File: src/rtl/car_motion_ctrl.sv
// Elevator car motion FSM: travels one floor per FLOOR_TICKS cycles toward the
// comparator's verdict, opens the door on arrival, and flags illegal results/limits.
module car_motion_ctrl #(
  parameter int FLOOR_TICKS = 4,
  parameter int DOOR_TICKS  = 3
) (
  input  logic       clk,
  input  logic       rst,
  input  logic       req_valid,
  input  logic [2:0] result,
  input  logic       door_hold,
  output logic [2:0] now,
  output logic       moving_up,
  output logic       moving_down,
  output logic       door_open,
  output logic       arrived,
  output logic       fault
);
  localparam int TW = (FLOOR_TICKS > 1) ? $clog2(FLOOR_TICKS) : 1;
  localparam int DW = (DOOR_TICKS  > 1) ? $clog2(DOOR_TICKS)  : 1;
  localparam logic [TW-1:0] T_LAST = TW'(FLOOR_TICKS - 1);
  localparam logic [TW-1:0] T_ONE  = TW'(1);
  localparam logic [DW-1:0] D_LOAD = DW'(DOOR_TICKS - 1);
  localparam logic [DW-1:0] D_ONE  = DW'(1);
  localparam logic [2:0]    R_UP   = 3'b100;
  localparam logic [2:0]    R_EQ   = 3'b010;
  localparam logic [2:0]    R_DN   = 3'b001;

  typedef enum logic [1:0] {IDLE, MOVE_UP, MOVE_DOWN, DOOR_OPEN} state_t;

  state_t        state, state_nx;
  logic [2:0]    now_nx;
  logic [TW-1:0] ttmr, ttmr_nx;
  logic [DW-1:0] dtmr, dtmr_nx;
  logic          fchk, fchk_nx;   // car is sitting at a floor awaiting a decision
  logic          arr_nx, flt_nx;

  always_ff @(posedge clk) begin
    if (rst) begin
      state   <= IDLE;
      now     <= '0;
      ttmr    <= '0;
      dtmr    <= '0;
      fchk    <= 1'b0;
      arrived <= 1'b0;
      fault   <= 1'b0;
    end else begin
      state   <= state_nx;
      now     <= now_nx;
      ttmr    <= ttmr_nx;
      dtmr    <= dtmr_nx;
      fchk    <= fchk_nx;
      arrived <= arr_nx;
      fault   <= flt_nx;
    end
  end

  always_comb begin
    state_nx = state;
    now_nx   = now;
    ttmr_nx  = ttmr;
    dtmr_nx  = dtmr;
    fchk_nx  = fchk;
    arr_nx   = 1'b0;
    flt_nx   = 1'b0;
    case (state)
      IDLE: begin
        if (req_valid) begin
          case (result)
            R_UP: begin
              if (now == 3'd7) flt_nx = 1'b1;
              else begin
                state_nx = MOVE_UP;
                ttmr_nx  = '0;
                fchk_nx  = 1'b1;
              end
            end
            R_DN: begin
              if (now == 3'd0) flt_nx = 1'b1;
              else begin
                state_nx = MOVE_DOWN;
                ttmr_nx  = '0;
                fchk_nx  = 1'b1;
              end
            end
            R_EQ: begin
              state_nx = DOOR_OPEN;
              dtmr_nx  = D_LOAD;
              arr_nx   = 1'b1;
            end
            default: flt_nx = 1'b1;
          endcase
        end
      end
      MOVE_UP, MOVE_DOWN: begin
        if (fchk && ttmr == '0) begin
          fchk_nx = 1'b0;
          if (!req_valid) state_nx = IDLE;
          else begin
            case (result)
              R_EQ: begin
                state_nx = DOOR_OPEN;
                dtmr_nx  = D_LOAD;
                arr_nx   = 1'b1;
              end
              R_UP: begin
                if (state == MOVE_DOWN) state_nx = IDLE;
                else if (now == 3'd7) begin
                  state_nx = IDLE;
                  flt_nx   = 1'b1;
                end else ttmr_nx = ttmr + T_ONE;
              end
              R_DN: begin
                if (state == MOVE_UP) state_nx = IDLE;
                else if (now == 3'd0) begin
                  state_nx = IDLE;
                  flt_nx   = 1'b1;
                end else ttmr_nx = ttmr + T_ONE;
              end
              default: begin
                state_nx = IDLE;
                flt_nx   = 1'b1;
              end
            endcase
          end
        end else if (ttmr == T_LAST) begin
          // limits were vetted at the floor check, so this step cannot wrap
          now_nx  = (state == MOVE_UP) ? now + 3'd1 : now - 3'd1;
          ttmr_nx = '0;
          fchk_nx = 1'b1;
        end else begin
          ttmr_nx = ttmr + T_ONE;
        end
      end
      DOOR_OPEN: begin
        if (door_hold)       dtmr_nx  = D_LOAD;
        else if (dtmr == '0) state_nx = IDLE;
        else                 dtmr_nx  = dtmr - D_ONE;
      end
      default: state_nx = IDLE;
    endcase
  end

  assign moving_up   = (state == MOVE_UP);
  assign moving_down = (state == MOVE_DOWN);
  assign door_open   = (state == DOOR_OPEN);

endmodule

File: config.mk
export PLATFORM = asap7
export DESIGN_NAME = car_motion_ctrl
export DESIGN_NICKNAME = d
export VERILOG_FILES = /design/src/rtl/car_motion_ctrl.sv
export SDC_FILE = /design/constraint.sdc
export NUM_CORES = 1
export LEC_CHECK = 0
export ABC_AREA = 1
export ABC_CLOCK_PERIOD_IN_PS = 715
export BUFFER_PORTS_ARGS = -buffer_cell BUFx2_ASAP7_75t_R
export CORE_MARGIN = 1.2
export CORE_UTILIZATION = 45
export CORNER = WC
export CTS_BUF_LIST = BUFx4_ASAP7_75t_R BUFx8_ASAP7_75t_R
export CTS_CLUSTER_DIAMETER = 50
export CTS_CLUSTER_SIZE = 20
export DETAILED_ROUTE_END_ITERATION = 12
export GPL_TIMING_DRIVEN = 0
export HOLD_SLACK_MARGIN = 15.0
export PLACE_DENSITY_LB_ADDON = 0.1
export SETUP_SLACK_MARGIN = 2.0
export SYNTH_ARGS = -nofsm -noshare
export SYNTH_HDL_FRONTEND = slang
export SYNTH_SLANG_ARGS = --single-unit
File: constraint.sdc
# times in ps, capacitances in fF
create_clock -name clk -period 715 [get_ports clk]
set_clock_uncertainty 15 [all_clocks]
set_input_delay 143 -clock clk [delete_from_list [all_inputs] [get_ports clk]]
set_output_delay 143 -clock clk [all_outputs]
set_load 2 [all_outputs]
File: asap7_excerpts/config.mk
# Excerpt of asap7/config.mk
# A value set with ?= is a default, which the design's own settings replace.
export DONT_USE_CELLS          = *x1p*_ASAP7* *xp*_ASAP7*
export DONT_USE_CELLS          += SDF* ICG*
export IO_PLACER_H             ?= M4
export IO_PLACER_V             ?= M5
export PLACE_DENSITY ?= 0.60
export MIN_ROUTING_LAYER       ?= M2
export MIN_CLK_ROUTING_LAYER   ?= M4
export MAX_ROUTING_LAYER       ?= M7
File: asap7_excerpts/tech.lef
# Excerpt of asap7/lef/asap7_tech_1x_201209.lef
LAYER M2
  TYPE ROUTING ;
  DIRECTION HORIZONTAL ;
  WIDTH 0.018 ;
  PITCH 0.045 0.036 ;
END M2
LAYER M3
  TYPE ROUTING ;
  DIRECTION VERTICAL ;
  PITCH 0.036 ;
  WIDTH 0.018 ;
END M3
LAYER M4
  TYPE ROUTING ;
  DIRECTION HORIZONTAL ;
  PITCH 0.048 ;
  WIDTH 0.024 ;
END M4
LAYER M5
  TYPE ROUTING ;
  DIRECTION VERTICAL ;
  PITCH 0.048 ;
  WIDTH 0.024 ;
END M5
LAYER M6
  TYPE ROUTING ;
  DIRECTION HORIZONTAL ;
  PITCH 0.064 ;
  WIDTH 0.032 ;
END M6
LAYER M7
  TYPE ROUTING ;
  DIRECTION VERTICAL ;
  PITCH 0.064 ;
  WIDTH 0.032 ;
  TYPE ROUTING ;
  DIRECTION VERTICAL ;
END M7
# Excerpt of asap7/lef/asap7sc7p5t_28_R_1x_220121a.lef
SITE asap7sc7p5t
  CLASS CORE ;
  SIZE 0.054 BY 0.270 ;
END asap7sc7p5t
File: asap7_excerpts/setRC.tcl
# Excerpt of asap7/setRC.tcl
# Resistance in kohm and capacitance in fF, per um of wire. Final timing uses extracted values instead.
set_layer_rc -layer M2 -resistance 4.62311E-02 -capacitance 1.84542E-01
set_layer_rc -layer M3 -resistance 3.63251E-02 -capacitance 1.53955E-01
set_layer_rc -layer M4 -resistance 2.03083E-02 -capacitance 1.89434E-01
set_layer_rc -layer M5 -resistance 1.93005E-02 -capacitance 1.71593E-01
set_layer_rc -layer M6 -resistance 1.18619E-02 -capacitance 1.76146E-01
set_layer_rc -layer M7 -resistance 1.25311E-02 -capacitance 1.47030E-01
set_wire_rc -signal -resistance 3.23151E-02 -capacitance 1.73323E-01
set_wire_rc -clock -resistance 5.13971E-02 -capacitance 1.44549E-01
File: asap7_excerpts/cells.lib
/* Parts of the Liberty data used for synthesis and timing (excerpt, values as in the source). It
   holds, for a selection of cell families, the type with the most total area after synthesis of run
   1. Some cells of the worst setup path after layout of run 1 are included. Some of that path's
   arcs have their delay table, in full. Further tables are examples, with their first few index
   points only. All files have the units and conditions of the first. Other cells, attributes and
   tables are omitted. */
/* asap7/lib/NLDM/asap7sc7p5t_AO_RVT_SS_nldm_211120.lib.gz */
library (asap7sc7p5t_AO_RVT_SS_nldm_211120) {
  delay_model : table_lookup;
  capacitive_load_unit (1,ff);
  leakage_power_unit : "1pW";
  time_unit : "1ps";
  voltage_unit : "1V";
  nom_temperature : 100;
  nom_voltage : 0.63;
  operating_conditions (PVT_0P63V_100C) {
    process : 1;
    temperature : 100;
    voltage : 0.63;
  }
  cell (AOI21x1_ASAP7_75t_R) {
    area : 0.11664;
    leakage_power () {
      value : 1808.77;
    }
    pin (Y) {
      direction : output;
      function : "(!A1 * !B) + (!A2 * !B)";
    }
    pin (A1) {
      direction : input;
      capacitance : 1.02945;
      rise_capacitance : 1.02081;
      fall_capacitance : 1.02945;
    }
    pin (A2) {
      direction : input;
      capacitance : 0.885352;
      rise_capacitance : 0.885352;
      fall_capacitance : 0.883103;
    }
    pin (B) {
      direction : input;
      capacitance : 1.06635;
      rise_capacitance : 1.06635;
      fall_capacitance : 1.06424;
    }
  }
}
/* asap7/lib/NLDM/asap7sc7p5t_INVBUF_RVT_SS_nldm_220122.lib.gz */
library (asap7sc7p5t_INVBUF_RVT_SS_nldm_211120) {
  lu_table_template (delay_template_7x7_x1) {
    variable_1 : input_net_transition;
    variable_2 : total_output_net_capacitance;
  }
  cell (BUFx12f_ASAP7_75t_R) {
    area : 0.26244;
    pin (Y) {
      direction : output;
      function : "A";
      timing () {
        related_pin : "A";
        timing_sense : positive_unate;
        timing_type : combinational;
        cell_rise (delay_template_7x7_x1) {
          index_1 ("5, 10, 20, 40, 80, 160, 320");
          index_2 ("5.76, 11.52, 23.04, 46.08, 92.16, 184.32, 368.64");
          values ( \
            "20.9181, 24.8557, 31.7963, 44.8584, 70.4563, 121.402, 223.122", \
            "22.8209, 26.7596, 33.6961, 46.7635, 72.3666, 123.319, 225.032", \
            "26.4584, 30.3715, 37.3318, 50.3473, 75.9606, 126.935, 228.668", \
            "32.95, 36.8993, 43.8158, 56.9376, 82.5666, 133.532, 235.264", \
            "42.113, 46.1799, 53.2984, 66.4738, 92.1066, 143.016, 244.75", \
            "54.9534, 59.3618, 66.6964, 79.9182, 105.558, 156.542, 258.21", \
            "72.1665, 77.2751, 85.1705, 98.586, 124.202, 175.113, 277.101" \
          );
        }
      }
    }
    pin (A) {
      direction : input;
      capacitance : 2.17579;
      rise_capacitance : 2.17579;
      fall_capacitance : 2.17482;
    }
  }
  cell (INVx2_ASAP7_75t_R) {
    area : 0.05832;
    pin (Y) {
      direction : output;
      function : "!A";
      timing () {
        related_pin : "A";
        timing_sense : negative_unate;
        timing_type : combinational;
        cell_fall (delay_template_7x7_x1) {
          index_1 ("5, 10, 20, 40, 80, 160, 320");
          index_2 ("1.44, 2.88, 5.76, 11.52, 23.04, 46.08, 92.16");
          values ( \
            "7.64839, 11.1772, 18.1694, 32.1173, 59.9632, 115.725, 227.122", \
            "9.46342, 13.0007, 20.0403, 33.9318, 61.8148, 117.44, 228.859", \
            "12.669, 16.7959, 23.8112, 37.7325, 65.6073, 121.241, 232.515", \
            "17.0873, 22.8326, 31.5101, 45.5291, 73.4547, 129.268, 240.304", \
            "23.0666, 31.2309, 43.3065, 60.842, 88.9141, 143.928, 254.577", \
            "31.041, 42.288, 59.2652, 84.1483, 119.386, 175.811, 286.956", \
            "41.5641, 57.5085, 81.2322, 115.708, 165.692, 236.708, 349.171" \
          );
        }
      }
    }
    pin (A) {
      direction : input;
      capacitance : 1.10936;
      rise_capacitance : 1.10936;
      fall_capacitance : 1.10765;
    }
  }
}
/* asap7/lib/NLDM/asap7sc7p5t_SEQ_RVT_SS_nldm_220123.lib */
library (asap7sc7p5t_SEQ_RVT_SS_nldm_220123) {
  power_lut_template (passive_power_template_7x1) {
    variable_1 : input_transition_time;
  }
  cell (DFFHQNx1_ASAP7_75t_R) {
    area : 0.2916;
    leakage_power () {
      value : 3148.24;
    }
    pin (QN) {
      direction : output;
      function : "IQN";
    }
    pin (CLK) {
      direction : input;
      capacitance : 0.446638;
      rise_capacitance : 0.446567;
      fall_capacitance : 0.446638;
      internal_power () {
        when : "(!D * !QN)";
        fall_power (passive_power_template_7x1) {
          index_1 ("5, 10, 20");
          values ( \
            "0.451302, 0.449199, 0.445102" \
          );
        }
      }
    }
    pin (D) {
      direction : input;
      capacitance : 0.524726;
      rise_capacitance : 0.524726;
      fall_capacitance : 0.518657;
    }
    ff (IQN,IQNN) {
      clocked_on : "CLK";
      next_state : "!D";
    }
  }
}
/* asap7/lib/NLDM/asap7sc7p5t_SIMPLE_RVT_SS_nldm_211120.lib.gz */
library (asap7sc7p5t_SIMPLE_RVT_SS_nldm_211120) {
  lu_table_template (delay_template_7x7_x1) {
    variable_1 : input_net_transition;
    variable_2 : total_output_net_capacitance;
  }
  cell (NAND2x1_ASAP7_75t_R) {
    area : 0.08748;
    leakage_power () {
      value : 1019.9;
    }
    pin (Y) {
      direction : output;
      function : "(!A) + (!B)";
      timing () {
        related_pin : "B";
        timing_sense : negative_unate;
        timing_type : combinational;
        cell_rise (delay_template_7x7_x1) {
          index_1 ("5, 10, 20, 40, 80, 160, 320");
          index_2 ("0.72, 1.44, 2.88, 5.76, 11.52, 23.04, 46.08");
          values ( \
            "12.3744, 17.2705, 26.6898, 45.2205, 82.0822, 155.694, 302.851", \
            "13.9611, 18.9133, 28.3629, 46.9443, 83.8282, 157.491, 304.64", \
            "17.548, 22.3197, 31.8669, 50.5575, 87.4359, 161.049, 308.168", \
            "23.1055, 29.3877, 39.2225, 57.8283, 94.6082, 168.332, 315.63", \
            "30.7731, 39.3122, 52.6255, 72.7843, 109.539, 182.741, 330.503", \
            "41.2719, 53.0757, 71.5333, 99.1841, 140.36, 213.306, 360.3", \
            "56.4957, 71.9807, 96.7436, 134.789, 192.036, 275.345, 422.132" \
          );
        }
      }
    }
    pin (A) {
      direction : input;
      capacitance : 0.924899;
      rise_capacitance : 0.924899;
      fall_capacitance : 0.89242;
    }
    pin (B) {
      direction : input;
      capacitance : 0.924444;
      rise_capacitance : 0.924352;
      fall_capacitance : 0.924444;
    }
  }
  cell (NOR2x1_ASAP7_75t_R) {
    area : 0.08748;
    leakage_power () {
      value : 1352.53;
    }
    pin (Y) {
      direction : output;
      function : "(!A * !B)";
    }
    pin (A) {
      direction : input;
      capacitance : 0.940205;
      rise_capacitance : 0.913092;
      fall_capacitance : 0.940205;
    }
    pin (B) {
      direction : input;
      capacitance : 0.955654;
      rise_capacitance : 0.955654;
      fall_capacitance : 0.953931;
    }
  }
}
**Word-level counts from Yosys, hierarchy flattened**

Index checks and enable logic that the tools add are counted.

- Register bits after elaboration: 12
- Bits of input ports: 7
- Output and inout bits: 8

- Add/subtract/negate cells: 4
- Equality and inequality tests: 26
- Muxes and demuxes: 55
- Bitwise logic cells: 1
- Reduce and logical (&&, ||, !) cells: 12

Operators by type and width:

| cell | count |
|---|---|
| 2-to-1 mux 2 bit | 26 |
| case mux 2 bit (3 select lines) | 4 |
| inequality test 4 bit, second input constant | 5 |
| inequality test 3 bit, second input constant | 6 |
| 2-to-1 mux 1 bit | 15 |
| case mux 2 bit (2 select lines) | 3 |
| AND reduction 11 bit | 1 |
| inequality test 5 bit, second input constant | 2 |
| AND reduction 9 bit | 1 |
| case mux 1 bit (2 select lines) | 4 |
| equality test 2 bit, second input constant | 3 |
| equality test 3 bit, second input constant | 2 |
| logical NOT 2 bit | 3 |
| inequality test 2 bit, second input constant | 3 |
| case mux 1 bit (3 select lines) | 2 |
| AND reduction 6 bit | 1 |
| inequality test 4 x 2 -> 1 bit, second input constant | 1 |
| adder 3 x 1 -> 3 bit, second input constant | 1 |
| equality test 3 x 1 -> 1 bit, second input constant | 1 |
| equality test 3 x 2 -> 1 bit, second input constant | 1 |
| logical NOT 3 bit | 1 |
| 2-to-1 mux 3 bit | 1 |
| AND reduction 3 bit | 1 |
| subtractor 3 x 1 -> 3 bit, second input constant | 1 |
| 9 further kinds | 9 |

**Longest topological paths before layout**

Gate-level depths: netlist of run 1.

- Depth in word-level cells: 7
- Depth in mapped cells: 10
- Mapped depth without buffers: 9

**Worst setup path after synthesis of run 1**

Ideal clock, no wire load.

- Kind: input to register
- Start: input port result[2]
- End: register dtmr[1]
- Library setup time: 29.9 ps
- Arrival time: 346.1 ps
- Slack: 324.1 ps
- Cell stages on the path: 8
- Cells stage by stage: INVx2 -> NAND3x1 -> NOR2x1 -> NOR2x1 -> INVx2 -> AND2x4 -> AO21x1 -> AOI21x1

- Longest elaborated chain between the ends: 5

RTL lines:

| element | RTL line | source |
|---|---|---|
| from (decl) | 10 | `input logic [2:0] result,` |
| equality test 3 x 2 -> 1 bit * | 69, 100 |  |
| 2-to-1 mux 2 bit * (2 in a row) | -- |  |
| 2-to-1 mux 2 bit | -- |  |
| case mux 2 bit (3 select lines) * | -- |  |
| to (signal assigned) | 51 | `dtmr <= dtmr_nx;` |
| to (decl) | 34 | `logic [DW-1:0] dtmr, dtmr_nx;` |

Every way passes the cells marked *; elsewhere a longest branch is shown, timed or not. The select of a mux whose other input is x is not followed.
A chain may end at the register's enable or synchronous reset.

**Worst setup path after layout of run 1**

- Start: register state[1]
- End: output port moving_down

- Longest elaborated chain between the ends: 1

RTL lines:

| element | RTL line | source |
|---|---|---|
| from (decl) | 31 | `state_t state, state_nx;` |
| from (signal assigned) | 48 | `state <= state_nx;` |
| equality test 2 bit | 145 | `assign moving_down = (state == MOVE_DOWN);` |
| to (decl) | 14 | `output logic moving_down,` |

Every way passes these cells.

**Use of the excerpt's cells after synthesis of run 1**

Cells by type:

| cell type | count | area (µm²) |
|---|---|---|
| DFFHQNx1 | 12 | 3.499 |
| AOI21x1 | 15 | 1.750 |
| NAND2x1 | 16 | 1.400 |
| NOR2x1 | 15 | 1.312 |
| INVx2 | 10 | 0.583 |
| BUFx12f | 1 | 0.262 |
| other types (17) | 73 | 7.494 |
| total | 142 | 16.300 |

**Slew, load and delay along the final worst setup path of run 1**

Loads are pin plus wire capacitance. Wire resistance can move a delay away from a plain table lookup.

- Kind: register to output
- Clock arrival at the launching flip-flop: 70.1 ps

Arc by arc:

| cell type | timing arc | transitions | wire delay to the input (ps) | input transition (ps) | fanout | output load (fF) | cell delay (ps) | arrival at the output (ps) |
|---|---|---|---|---|---|---|---|---|
| DFFHQNx1 | CLK->QN | rise->rise | 0.0 | 27.0 | 1 | 2.25 | 91.4 | 161.5 |
| BUFx12f | A->Y | rise->rise | 0.2 | 50.8 | 6 | 9.32 | 37.2 | 198.9 |
| INVx2 | A->Y | rise->fall | 1.1 | 20.8 | 2 | 2.32 | 15.4 | 215.4 |
| NAND2x1 | B->Y | fall->rise | 0.1 | 16.5 | 2 | 2.86 | 30.3 | 245.8 |
| INVx2 | A->Y | rise->fall | 0.5 | 52.3 | 2 | 1.64 | 19.8 | 266.1 |
| BUFx2 | A->Y | fall->fall | 0.1 | 20.6 | 1 | 2.23 | 35.6 | 301.8 |

- Arrival time: 302.0 ps
- Required time: 557.0 ps
- Slack: 255.0 ps

==> run_results.csv, run 1 <==
group,metric,value,unit
global_routing,grtUsageTotal,5.18,%
critical_path,startpoint_type,"register",
critical_path,slowest_delay,91,ps
placed_design,gp_congestion,0.475,
critical_path,cp.arrival,302,ps
synth,avgSynthCellArea,0.115,µm²
power,leakage,238,nW
drt,final_antenna_net_count,0,
global_routing,grt_overflow,0,
timing,slew_violations,0,
critical_path,crit_path_frequent_cell,"INVx2",
timing,tightest_slew,85.3,ps
clock_tree,htreeDepth,1,
synth,synthTopCellsByArea,"DFFHQNx1 21%, AOI21x1 11%, NAND2x1 8.6%",
outcome,status,"finished, final reports clean",
finish,final_cell_mix,"16 x NAND2x1, 15 x INVx1, 15 x BUFx2, 15 x NOR2x1, 15 x AOI21x1",
clock_tree,cts-root-buf,"BUFx4",
drt,wl_per_cell,1.28,µm
clock_tree,cts_buffers,3,
synth,syn-cell-area,16.3,µm²
finish,n_antenna_cell,0,
critical_path,crit_required,557,ps
finish,layout_commonest_cell,"NAND2x1",
timing,fin_crit,460,ps
drt,routed_wl,258,µm
clock_tree,cts_buffer_depth,2,
critical_path,critical_path_class,"register to primary output",
clock_tree,insertion_delay,70,ps
critical_path,cp_max_fo,6,
floorplanning,rows,21,
clock_tree,cts.sinks,12,
job,max-cap-violations,0,
finish,syn_to_final_growth,16.3,%
finish,fin_nets,167,
synth,synth_warnings,1,
timing,rsz0062_at_grt,"false",
timing,setup-violations-final,0,
clock_tree,post-cts-setup-buffer-count,0,
floorplanning,ios,15,
timing,maxSlewHeadroom,73.3,%
drt,dr.pass1.iters,2,
drt,vias,1107,
global_routing,grt_pass1_vias,1146,
timing,final.setup.worst_slack,255,ps
global_routing,grt_pass1_wl,463,µm
hold_path,min_path_type,"register to register",
timing,totalNegativeSetupSlack,0,ps
timing,period_share,64.3,%
synth,synth_cells,142,
floorplanning,die_x,8.42,µm
critical_path,setup.worst_path.end_class,"primary output",
floorplanning,coreArea,33.7,µm²
critical_path,crit_chain,"BUFx12f -> INVx2 -> NAND2x1 -> INVx2 -> BUFx2",
finish,layoutNonFillerInstCount,201,
placed_design,dp_hpwl,224,µm
global_routing,grt_max_degree,10,
critical_path,cp_slowest_cell,"DFFHQNx1",
drt,drtIter0Drc,5,
synth,ys_ff_latch,12,
finish,fillers,206,
power,ir_worst_vdd,0.767,mV
synth,synth_seq_area_share,21.5,%
clock_tree,postCtsHoldBufs,0,
synth,yosysTopAreaCell,"DFFHQNx1",
drt,drc,0,
finish,drive_gt1_share,31.4,%
drt,viasPerCell,5.51,
placed_design,port_buffers,13,
floorplanning,floorplan.die_area,70.9,µm²
power,power.density,2760,mW/mm²
clock_tree,clk_pin_slew_worst_paths,27,ps
power,fin_total_pwr,0.0524,mW
floorplanning,fp.dieH,8.42,µm
clock_tree,ctsResizeCount,0,
clock_tree,tritoncts,"done",
placed_design,dp_worst_setup_slack,261,ps
floorplanning,start_util,48.4,%
synth,synth_top_area_share,21.5,%
synth,syn_nets,149,
timing,hold_violations,0,
timing,fmax,2170,MHz
placed_design,dp.cells,197,
synth,ys_types,23,
[flip-flops by register name, summed over array words and instances, names as in the netlist]
register and cells:
now 3, dtmr 2, state 2, ttmr 2
arrived 1, fault 1, fchk 1
[Yosys cell counts, drive strengths merged]
| cell type | instances |
|---|---|
| NOR3 | 2 |
| AOI21 | 15 |
| OA21 | 2 |
| OAI21 | 9 |
| INV | 27 |
| AND2 | 6 |
| NAND3 | 8 |
| NOR2 | 18 |
| AND3 | 5 |
| OR3 | 2 |
| DFFHQN | 12 |
| XNOR2 | 1 |
| XOR2 | 1 |
| AO21 | 9 |
| NAND2 | 21 |
| BUF | 4 |
[per-stage QoR]
step | hold WS, ps | instance area [µm²] | util (%)
detailed placement | 66.3 | 18.5 | 54.8
global route | 70.6 | 19.0 | 56.3
finish | 65.9 | 19.0 | 56.3
global placement | 66.3 | 18.5 | 54.8
CTS | 66.6 | 19.0 | 56.3
floorplan | 64.0 | 16.3 | -
[routing by layer]
| layer | GRT usage, % | wire length (µm) | vias up |
|---|---|---|---|
| M1 | - | - | 478 |
| M7 | 0 | 0 | - |
| M6 | 0 | 0 | 0 |
| M3 | 10.5 | 126 | 43 |
| M5 | 2.18 | 11 | 0 |
| M4 | 1.97 | 17 | 11 |
| M2 | 10.8 | 102 | 575 |
[critical path, delay by kind of cell, from the launching register on]
| family | cells | cell delay, ps |
|---|---|---|
| AND/OR/NAND/NOR | 1 | 30 |
| flip-flops | 1 | 91 |
| buffers and inverters | 4 | 108 |
[path summary, 6_finish.rpt]
kind / startpoint / to / slack [ps] / cells past startpoint
worst max-delay path: state[1] / moving_down / 255 / 5
worst min-delay path: fchk / fchk / 66 / 1
worst max register to register: state[1] / ttmr[0] / 327 / 9
worst min register to register: fchk / fchk / 66 / 1
[report_power, final]
| part | switching, mW | internal (mW) |
|---|---|---|
| Sequential | 0.000499 | 0.0170 |
| Combinational | 0.0124 | 0.00710 |
| Clock | 0.00564 | 0.00955 |
[kinds of logic (layout without fill, tap and decap cells)]
logic type	count (synthesis)	in the layout	share of synthesized area [%]
AOI/OAI and AO/OA	35	35	23.3
buffers and inverters	31	48	11.9
DFF	12	12	21.5
and+or+nand+nor	62	62	41.3
xor gates and xnor gates	2	2	2.06
[layout make-up]
| class | count | area (µm²) | area share, % |
|---|---|---|---|
| plain buffers | 4 | 0.554 | 2.92 |
| clock buffers | 4 | 0.481 | 2.54 |
| inverters | 27 | 1.39 | 7.31 |
| multi-input cells | 99 | 10.9 | 57.3 |
| flip-flops and latches | 12 | 3.50 | 18.5 |
| well taps | 42 | 1.22 | 6.46 |
| repair buffers | 13 | 0.948 | 5.00 |
Power figures use the tool's default switching activity.
==> inputs of run 2 (changes only) <==
--- a/config.mk
+++ b/config.mk
@@ -6,7 +6,7 @@
 export NUM_CORES = 1
 export LEC_CHECK = 0
 export ABC_AREA = 1
-export ABC_CLOCK_PERIOD_IN_PS = 715
+export ABC_CLOCK_PERIOD_IN_PS = 405
 export BUFFER_PORTS_ARGS = -buffer_cell BUFx2_ASAP7_75t_R
 export CORE_MARGIN = 1.2
 export CORE_UTILIZATION = 45
==> constraint.sdc (replaced) <==
# times in ps, capacitances in fF
create_clock -name clk -period 405 [get_ports clk]
set_clock_uncertainty 15 [all_clocks]
set_input_delay 81 -clock clk [delete_from_list [all_inputs] [get_ports clk]]
set_output_delay 81 -clock clk [all_outputs]
set_load 2 [all_outputs]
==> run 2 against run 1 <==
Compared with the run above: combinational power up 81%; clock-buffer cell count unchanged; clock power is 78% higher; cell count is 1.0% higher; die area stayed put; first-iteration DRC count decreased by 80%; hold slack got worse by 44 ps; total power is 79% higher; via count increased by 1.2%; sequential share of layout area fell by 0.20 points; critical path type is now register to register.
==> run_results.csv, run 2 (same netlist as run 1, synthesis figures left out) <==
group,metric,value,unit
timing,tightest_slew,86.8,ps
drt,final_antenna_net_count,0,
drt,vias,1120,
timing,maxSlewHeadroom,72.9,%
placed_design,dp_hpwl,224,µm
critical_path,r2r-end,"ttmr[0]",
timing,rsz0062_at_grt,"true",
power,fin_total_pwr,0.0935,mW
drt,drtIter0Drc,1,
timing,period_share,96.3,%
floorplanning,die_x,8.42,µm
drt,wl_per_cell,1.28,µm
critical_path,cp.arrival,423,ps
finish,fin_nets,169,
floorplanning,coreArea,33.7,µm²
critical_path,cp_max_fo,6,
finish,drive_gt1_share,32.9,%
clock_tree,cts_buffer_depth,2,
floorplanning,ios,15,
hold_path,hp-start,"req_valid",
clock_tree,htreeDepth,1,
global_routing,grt_overflow,0,
clock_tree,postCtsHoldBufs,0,
finish,syn_to_final_growth,17.5,%
clock_tree,cts-root-buf,"BUFx4",
drt,routed_wl,259,µm
critical_path,r2r_start,"state[1]",
critical_path,crit_required,438,ps
drt,dr.pass1.iters,3,
critical_path,rrSetupSlack,15,ps
floorplanning,start_util,48.4,%
drt,viasPerCell,5.52,
timing,hold_violations,0,
finish,n_antenna_cell,0,
clock_tree,insertion_delay,71,ps
placed_design,gp_congestion,0.475,
global_routing,grtUsageTotal,5.18,%
hold_path,min_path_type,"primary input to register",
drt,drc,0,
floorplanning,rows,21,
finish,largest_reg_flops,3,
critical_path,setup.worst_path.end_class,"register",
job,max-cap-violations,0,
timing,setup-violations-final,0,
outcome,status,"finished, final reports clean",
global_routing,grt_pass1_wl,463,µm
timing,fin_crit,390,ps
hold_path,hold_path_end,"fault",
critical_path,r2r_cells,9,
critical_path,critical_path_class,"register to register",
finish,regMostFlops,"now",
power,leakage,241,nW
clock_tree,tritoncts,"done",
global_routing,grt_max_degree,10,
clock_tree,cts.sinks,12,
critical_path,startpoint_type,"register",
floorplanning,fp.dieH,8.42,µm
finish,layout_commonest_cell,"BUFx2",
timing,slew_violations,0,
hold_path,hold_depth,2,
clock_tree,cts_buffers,3,
global_routing,grt_pass1_vias,1146,
clock_tree,clk_pin_slew_worst_paths,28,ps
finish,final_cell_mix,"17 x BUFx2, 15 x INVx1, 15 x NAND2x1, 15 x NOR2x1, 15 x AOI21x1",
placed_design,port_buffers,13,
floorplanning,floorplan.die_area,70.9,µm²
timing,fmax,2570,MHz
power,ir_worst_vdd,1.36,mV
power,power.density,4880,mW/mm²
timing,totalNegativeSetupSlack,0,ps
[run 2: cell count changes in the layout (fill, tap and decap cells not counted)]
cell and change:
BUFx2 +2, NAND2x1 -1, NAND2x2 +1
[run 2: routing by layer]
layer | global-route usage [%] | wire (µm)
M7 | 0 | 0
M6 | 0 | 0
M5 | 2.18 | 11
M4 | 1.97 | 17
M3 | 10.5 | 127
M2 | 10.8 | 103
[run 2: timing repair]
action	4_1_cts	5_1_grt
endpoints found under the setup margin	0	3
setup buffers	0	2
resized for setup	0	1
[run 2: layout make-up]
cell class	count	area, µm²
flip-flops and latches	12	3.50
well taps	42	1.22
repair buffers	15	1.09
clock buffers	4	0.481
fillers	204	14.5
plain buffers	4	0.554
multi-input cells	99	10.9
inverters	27	1.39
[run 2: worst max-delay path by stage]
stage | startpoint | end | slack, ps | cells past startpoint
after global routing | state[1] | ttmr[0] | 1 | 9
after CTS | state[1] | moving_down | 6 | 5
final | state[1] | ttmr[0] | 15 | 9
after floorplan | state[1] | ttmr[0] | 44 | 9
after global placement | result[0] | dtmr[1] | 16 | 9
after detailed placement | result[0] | dtmr[1] | 13 | 9
[run 2: worst max-delay path: stages, from the launching register on]
cell and delay [ps]:
DFFHQNx1 93, BUFx12f 40, XNOR2x1 50, INVx3 32, NAND2x2 23, AOI21x1 24
NOR2x1 28, INVx2 21, OAI21x1 17, AOI21x1 20
[run 2: metrics by stage]
step                setup WS (ps)  util (%)  cells  hold slack, ps  area (µm²)
finish                       15.2      56.9    203            22.2        19.2
global route                 1.01      56.9    203            20.7        19.2
floorplan                    44.0         -    142            64.0        16.3
global placement             15.9      54.8    197            66.3        18.5
detailed placement           12.6      54.8    197            66.3        18.5
CTS                          5.95      56.3    201            21.2        19.0
[run 2: where the power goes]
part           leakage, nW  total (mW)  switching (mW)  internal [mW]
clock                 8.25      0.0270          0.0102         0.0169
combinational          202      0.0356          0.0222         0.0132
sequential            30.8      0.0309        0.000881         0.0300
total                  241      0.0935          0.0332         0.0601
==> inputs of run 3 (changes only) <==
--- a/config.mk
+++ b/config.mk
@@ -8,7 +8,6 @@
 export ABC_AREA = 1
 export ABC_CLOCK_PERIOD_IN_PS = 405
 export BUFFER_PORTS_ARGS = -buffer_cell BUFx2_ASAP7_75t_R
-export CORE_MARGIN = 1.2
 export CORE_UTILIZATION = 45
 export CORNER = WC
 export CTS_BUF_LIST = BUFx4_ASAP7_75t_R BUFx8_ASAP7_75t_R
@@ -19,6 +18,7 @@
 export HOLD_SLACK_MARGIN = 15.0
 export PLACE_DENSITY_LB_ADDON = 0.1
 export SETUP_SLACK_MARGIN = 2.0
+export SKIP_CTS_REPAIR_TIMING = 1
 export SYNTH_ARGS = -nofsm -noshare
 export SYNTH_HDL_FRONTEND = slang
 export SYNTH_SLANG_ARGS = --single-unit
==> run 3 against run 2 <==
Compared with the run above: total power shrank 1.1%; critical endpoint is now moving_up; sequential cell count is the same; sequential share of layout area grew 0.14 points; clock-buffer cell count is the same; sequential power is essentially flat; worst setup slack lost 3.8 ps; fmax shrank 0.96%.
==> run_results.csv, run 3 (same netlist as run 1, synthesis figures left out) <==
group,metric,value,unit
power,leakage,239,nW
drt,drc,0,
finish,final_cell_mix,"15 x INVx1, 15 x BUFx2, 15 x NAND2x1, 15 x NOR2x1, 15 x AOI21x1",
finish,syn_to_final_growth,16.6,%
timing,fmax,2540,MHz
floorplanning,coreArea,33.7,µm²
drt,routed_wl,249,µm
power,fin_total_pwr,0.0925,mW
finish,stdcell_area,19.0,µm²
timing,tightest_slew,85.1,ps
critical_path,crit_path_start,"state[0]",
global_routing,grt_max_degree,10,
critical_path,r2r_start,"state[1]",
critical_path,startpoint_type,"register",
job,max-cap-violations,0,
critical_path,cp_max_fo,5,
power,p_switching,0.0329,mW
drt,wl_per_cell,1.24,µm
clock_tree,cts_buffers,3,
power,intPower,0.0594,mW
critical_path,cp.arrival,298,ps
global_routing,grt_pass1_wl,437,µm
critical_path,rrSetupSlack,19,ps
global_routing,grtUsageTotal,5.08,%
timing,maxSlewHeadroom,73.4,%
floorplanning,start_util,48.4,%
finish,drive_gt1_share,32.1,%
timing,hold_violations,0,
power,switching_share,35.5,%
global_routing,grt_overflow,0,
critical_path,crit_required,309,ps
power,clkPwrFrac,29.1,%
global_routing,grt_util_m4,1.63,%
finish,regMostFlops,"now",
global_routing,grt_pass1_vias,1099,
timing,holdWs,22.6,ps
finish,layoutNonFillerInstCount,201,
hold_path,hp-start,"req_valid",
floorplanning,ios,15,
drt,viasPerCell,5.57,
hold_path,min_path_type,"primary input to register",
floorplanning,rows,21,
placed_design,dp_hpwl,216,µm
clock_tree,clk_pin_slew_worst_paths,28,ps
finish,fin_nets,167,
timing,fin_crit,394,ps
floorplanning,die_x,8.02,µm
floorplanning,floorplan.die_area,64.3,µm²
placed_design,placed_cell_area,18.5,µm²
placed_design,port_buffers,13,
finish,n_antenna_cell,0,
timing,setup-violations-final,0,
clock_tree,tritoncts,"done",
clock_tree,cts.sinks,12,
finish,largest_reg_flops,3,
power,pwr-share-seq,33.4,%
clock_tree,insertion_delay,71,ps
floorplanning,fp.dieH,8.02,µm
critical_path,critical_path_class,"register to primary output",
outcome,status,"finished, final reports clean",
timing,rsz0062_at_grt,"true",
global_routing,use_m2,11.4,%
global_routing,top_usage_layer,"M2",
clock_tree,htreeDepth,1,
drt,vias,1120,
global_routing,grtUsagem3,9.80,%
drt,final_antenna_net_count,0,
drt,drtIter0Drc,15,
power,p_comb_share,37.5,%
power,ir_worst_vdd,1.58,mV
placed_design,dp.cells,197,
timing,period_share,97.2,%
placed_design,gp_congestion,0.480,
drt,dr.pass1.iters,2,
power,power.density,4870,mW/mm²
clock_tree,cts-root-buf,"BUFx4",
timing,totalNegativeSetupSlack,0,ps
critical_path,setup.worst_path.end_class,"primary output",
clock_tree,cts_buffer_depth,2,
timing,slew_violations,0,
-- run 3: cell count changes in the layout (fill, tap and decap cells not counted), sizes merged --
cell,change
BUF,-2
-- run 3: final cells by class --
class	count	area (µm²)
Fill cell	195	14.7
Tap cell	42	1.22
Timing Repair Buffer	13	0.948
Sequential cell	12	3.50
Clock buffer	4	0.481
Inverter	27	1.39
Buffer	4	0.554
Multi-Input combinational cell	99	10.9
-- run 3: power by group through the flow --
stage / registers [mW] / clock network [mW] / logic, mW
final: 0.0309 / 0.0269 / 0.0347
after global routing: 0.0310 / 0.0284 / 0.0365
after detailed placement: 0.0319 / 0 / 0.0347
after CTS: 0.0309 / 0.0275 / 0.0347
after global placement: 0.0319 / 0 / 0.0346
after floorplan: 0.0319 / 0 / 0.0302
-- run 3: worst max-delay path, cell delays in order, from the launching register on --
cell	delay, ps
DFFHQNx1	81
BUFx6f	38
INVx3	20
NAND2x2	31
INVx2	19
BUFx2	35
-- run 3: metrics by stage --
| stage | utilization, % | worst slack (ps) |
|---|---|---|
| finish | 56.5 | 11.4 |
| global route | 56.5 | 1.71 |
| CTS | 56.3 | 5.39 |
| detailed placement | 54.8 | 13.2 |
| global placement | 54.8 | 16.2 |
| floorplan | - | 44.0 |
-- run 3: layer usage --
layer  wire, µm  vias up
M1            -      479
M2          101      583
M3          122       48
M4           17       10
M5            8        0
M6            0        0
M7            0        -
-- run 3: final timing paths --
check,endpoint,cells after the start
min,fault,2
max reg2reg,ttmr[0],9
min reg2reg,fchk,1
max,moving_up,5
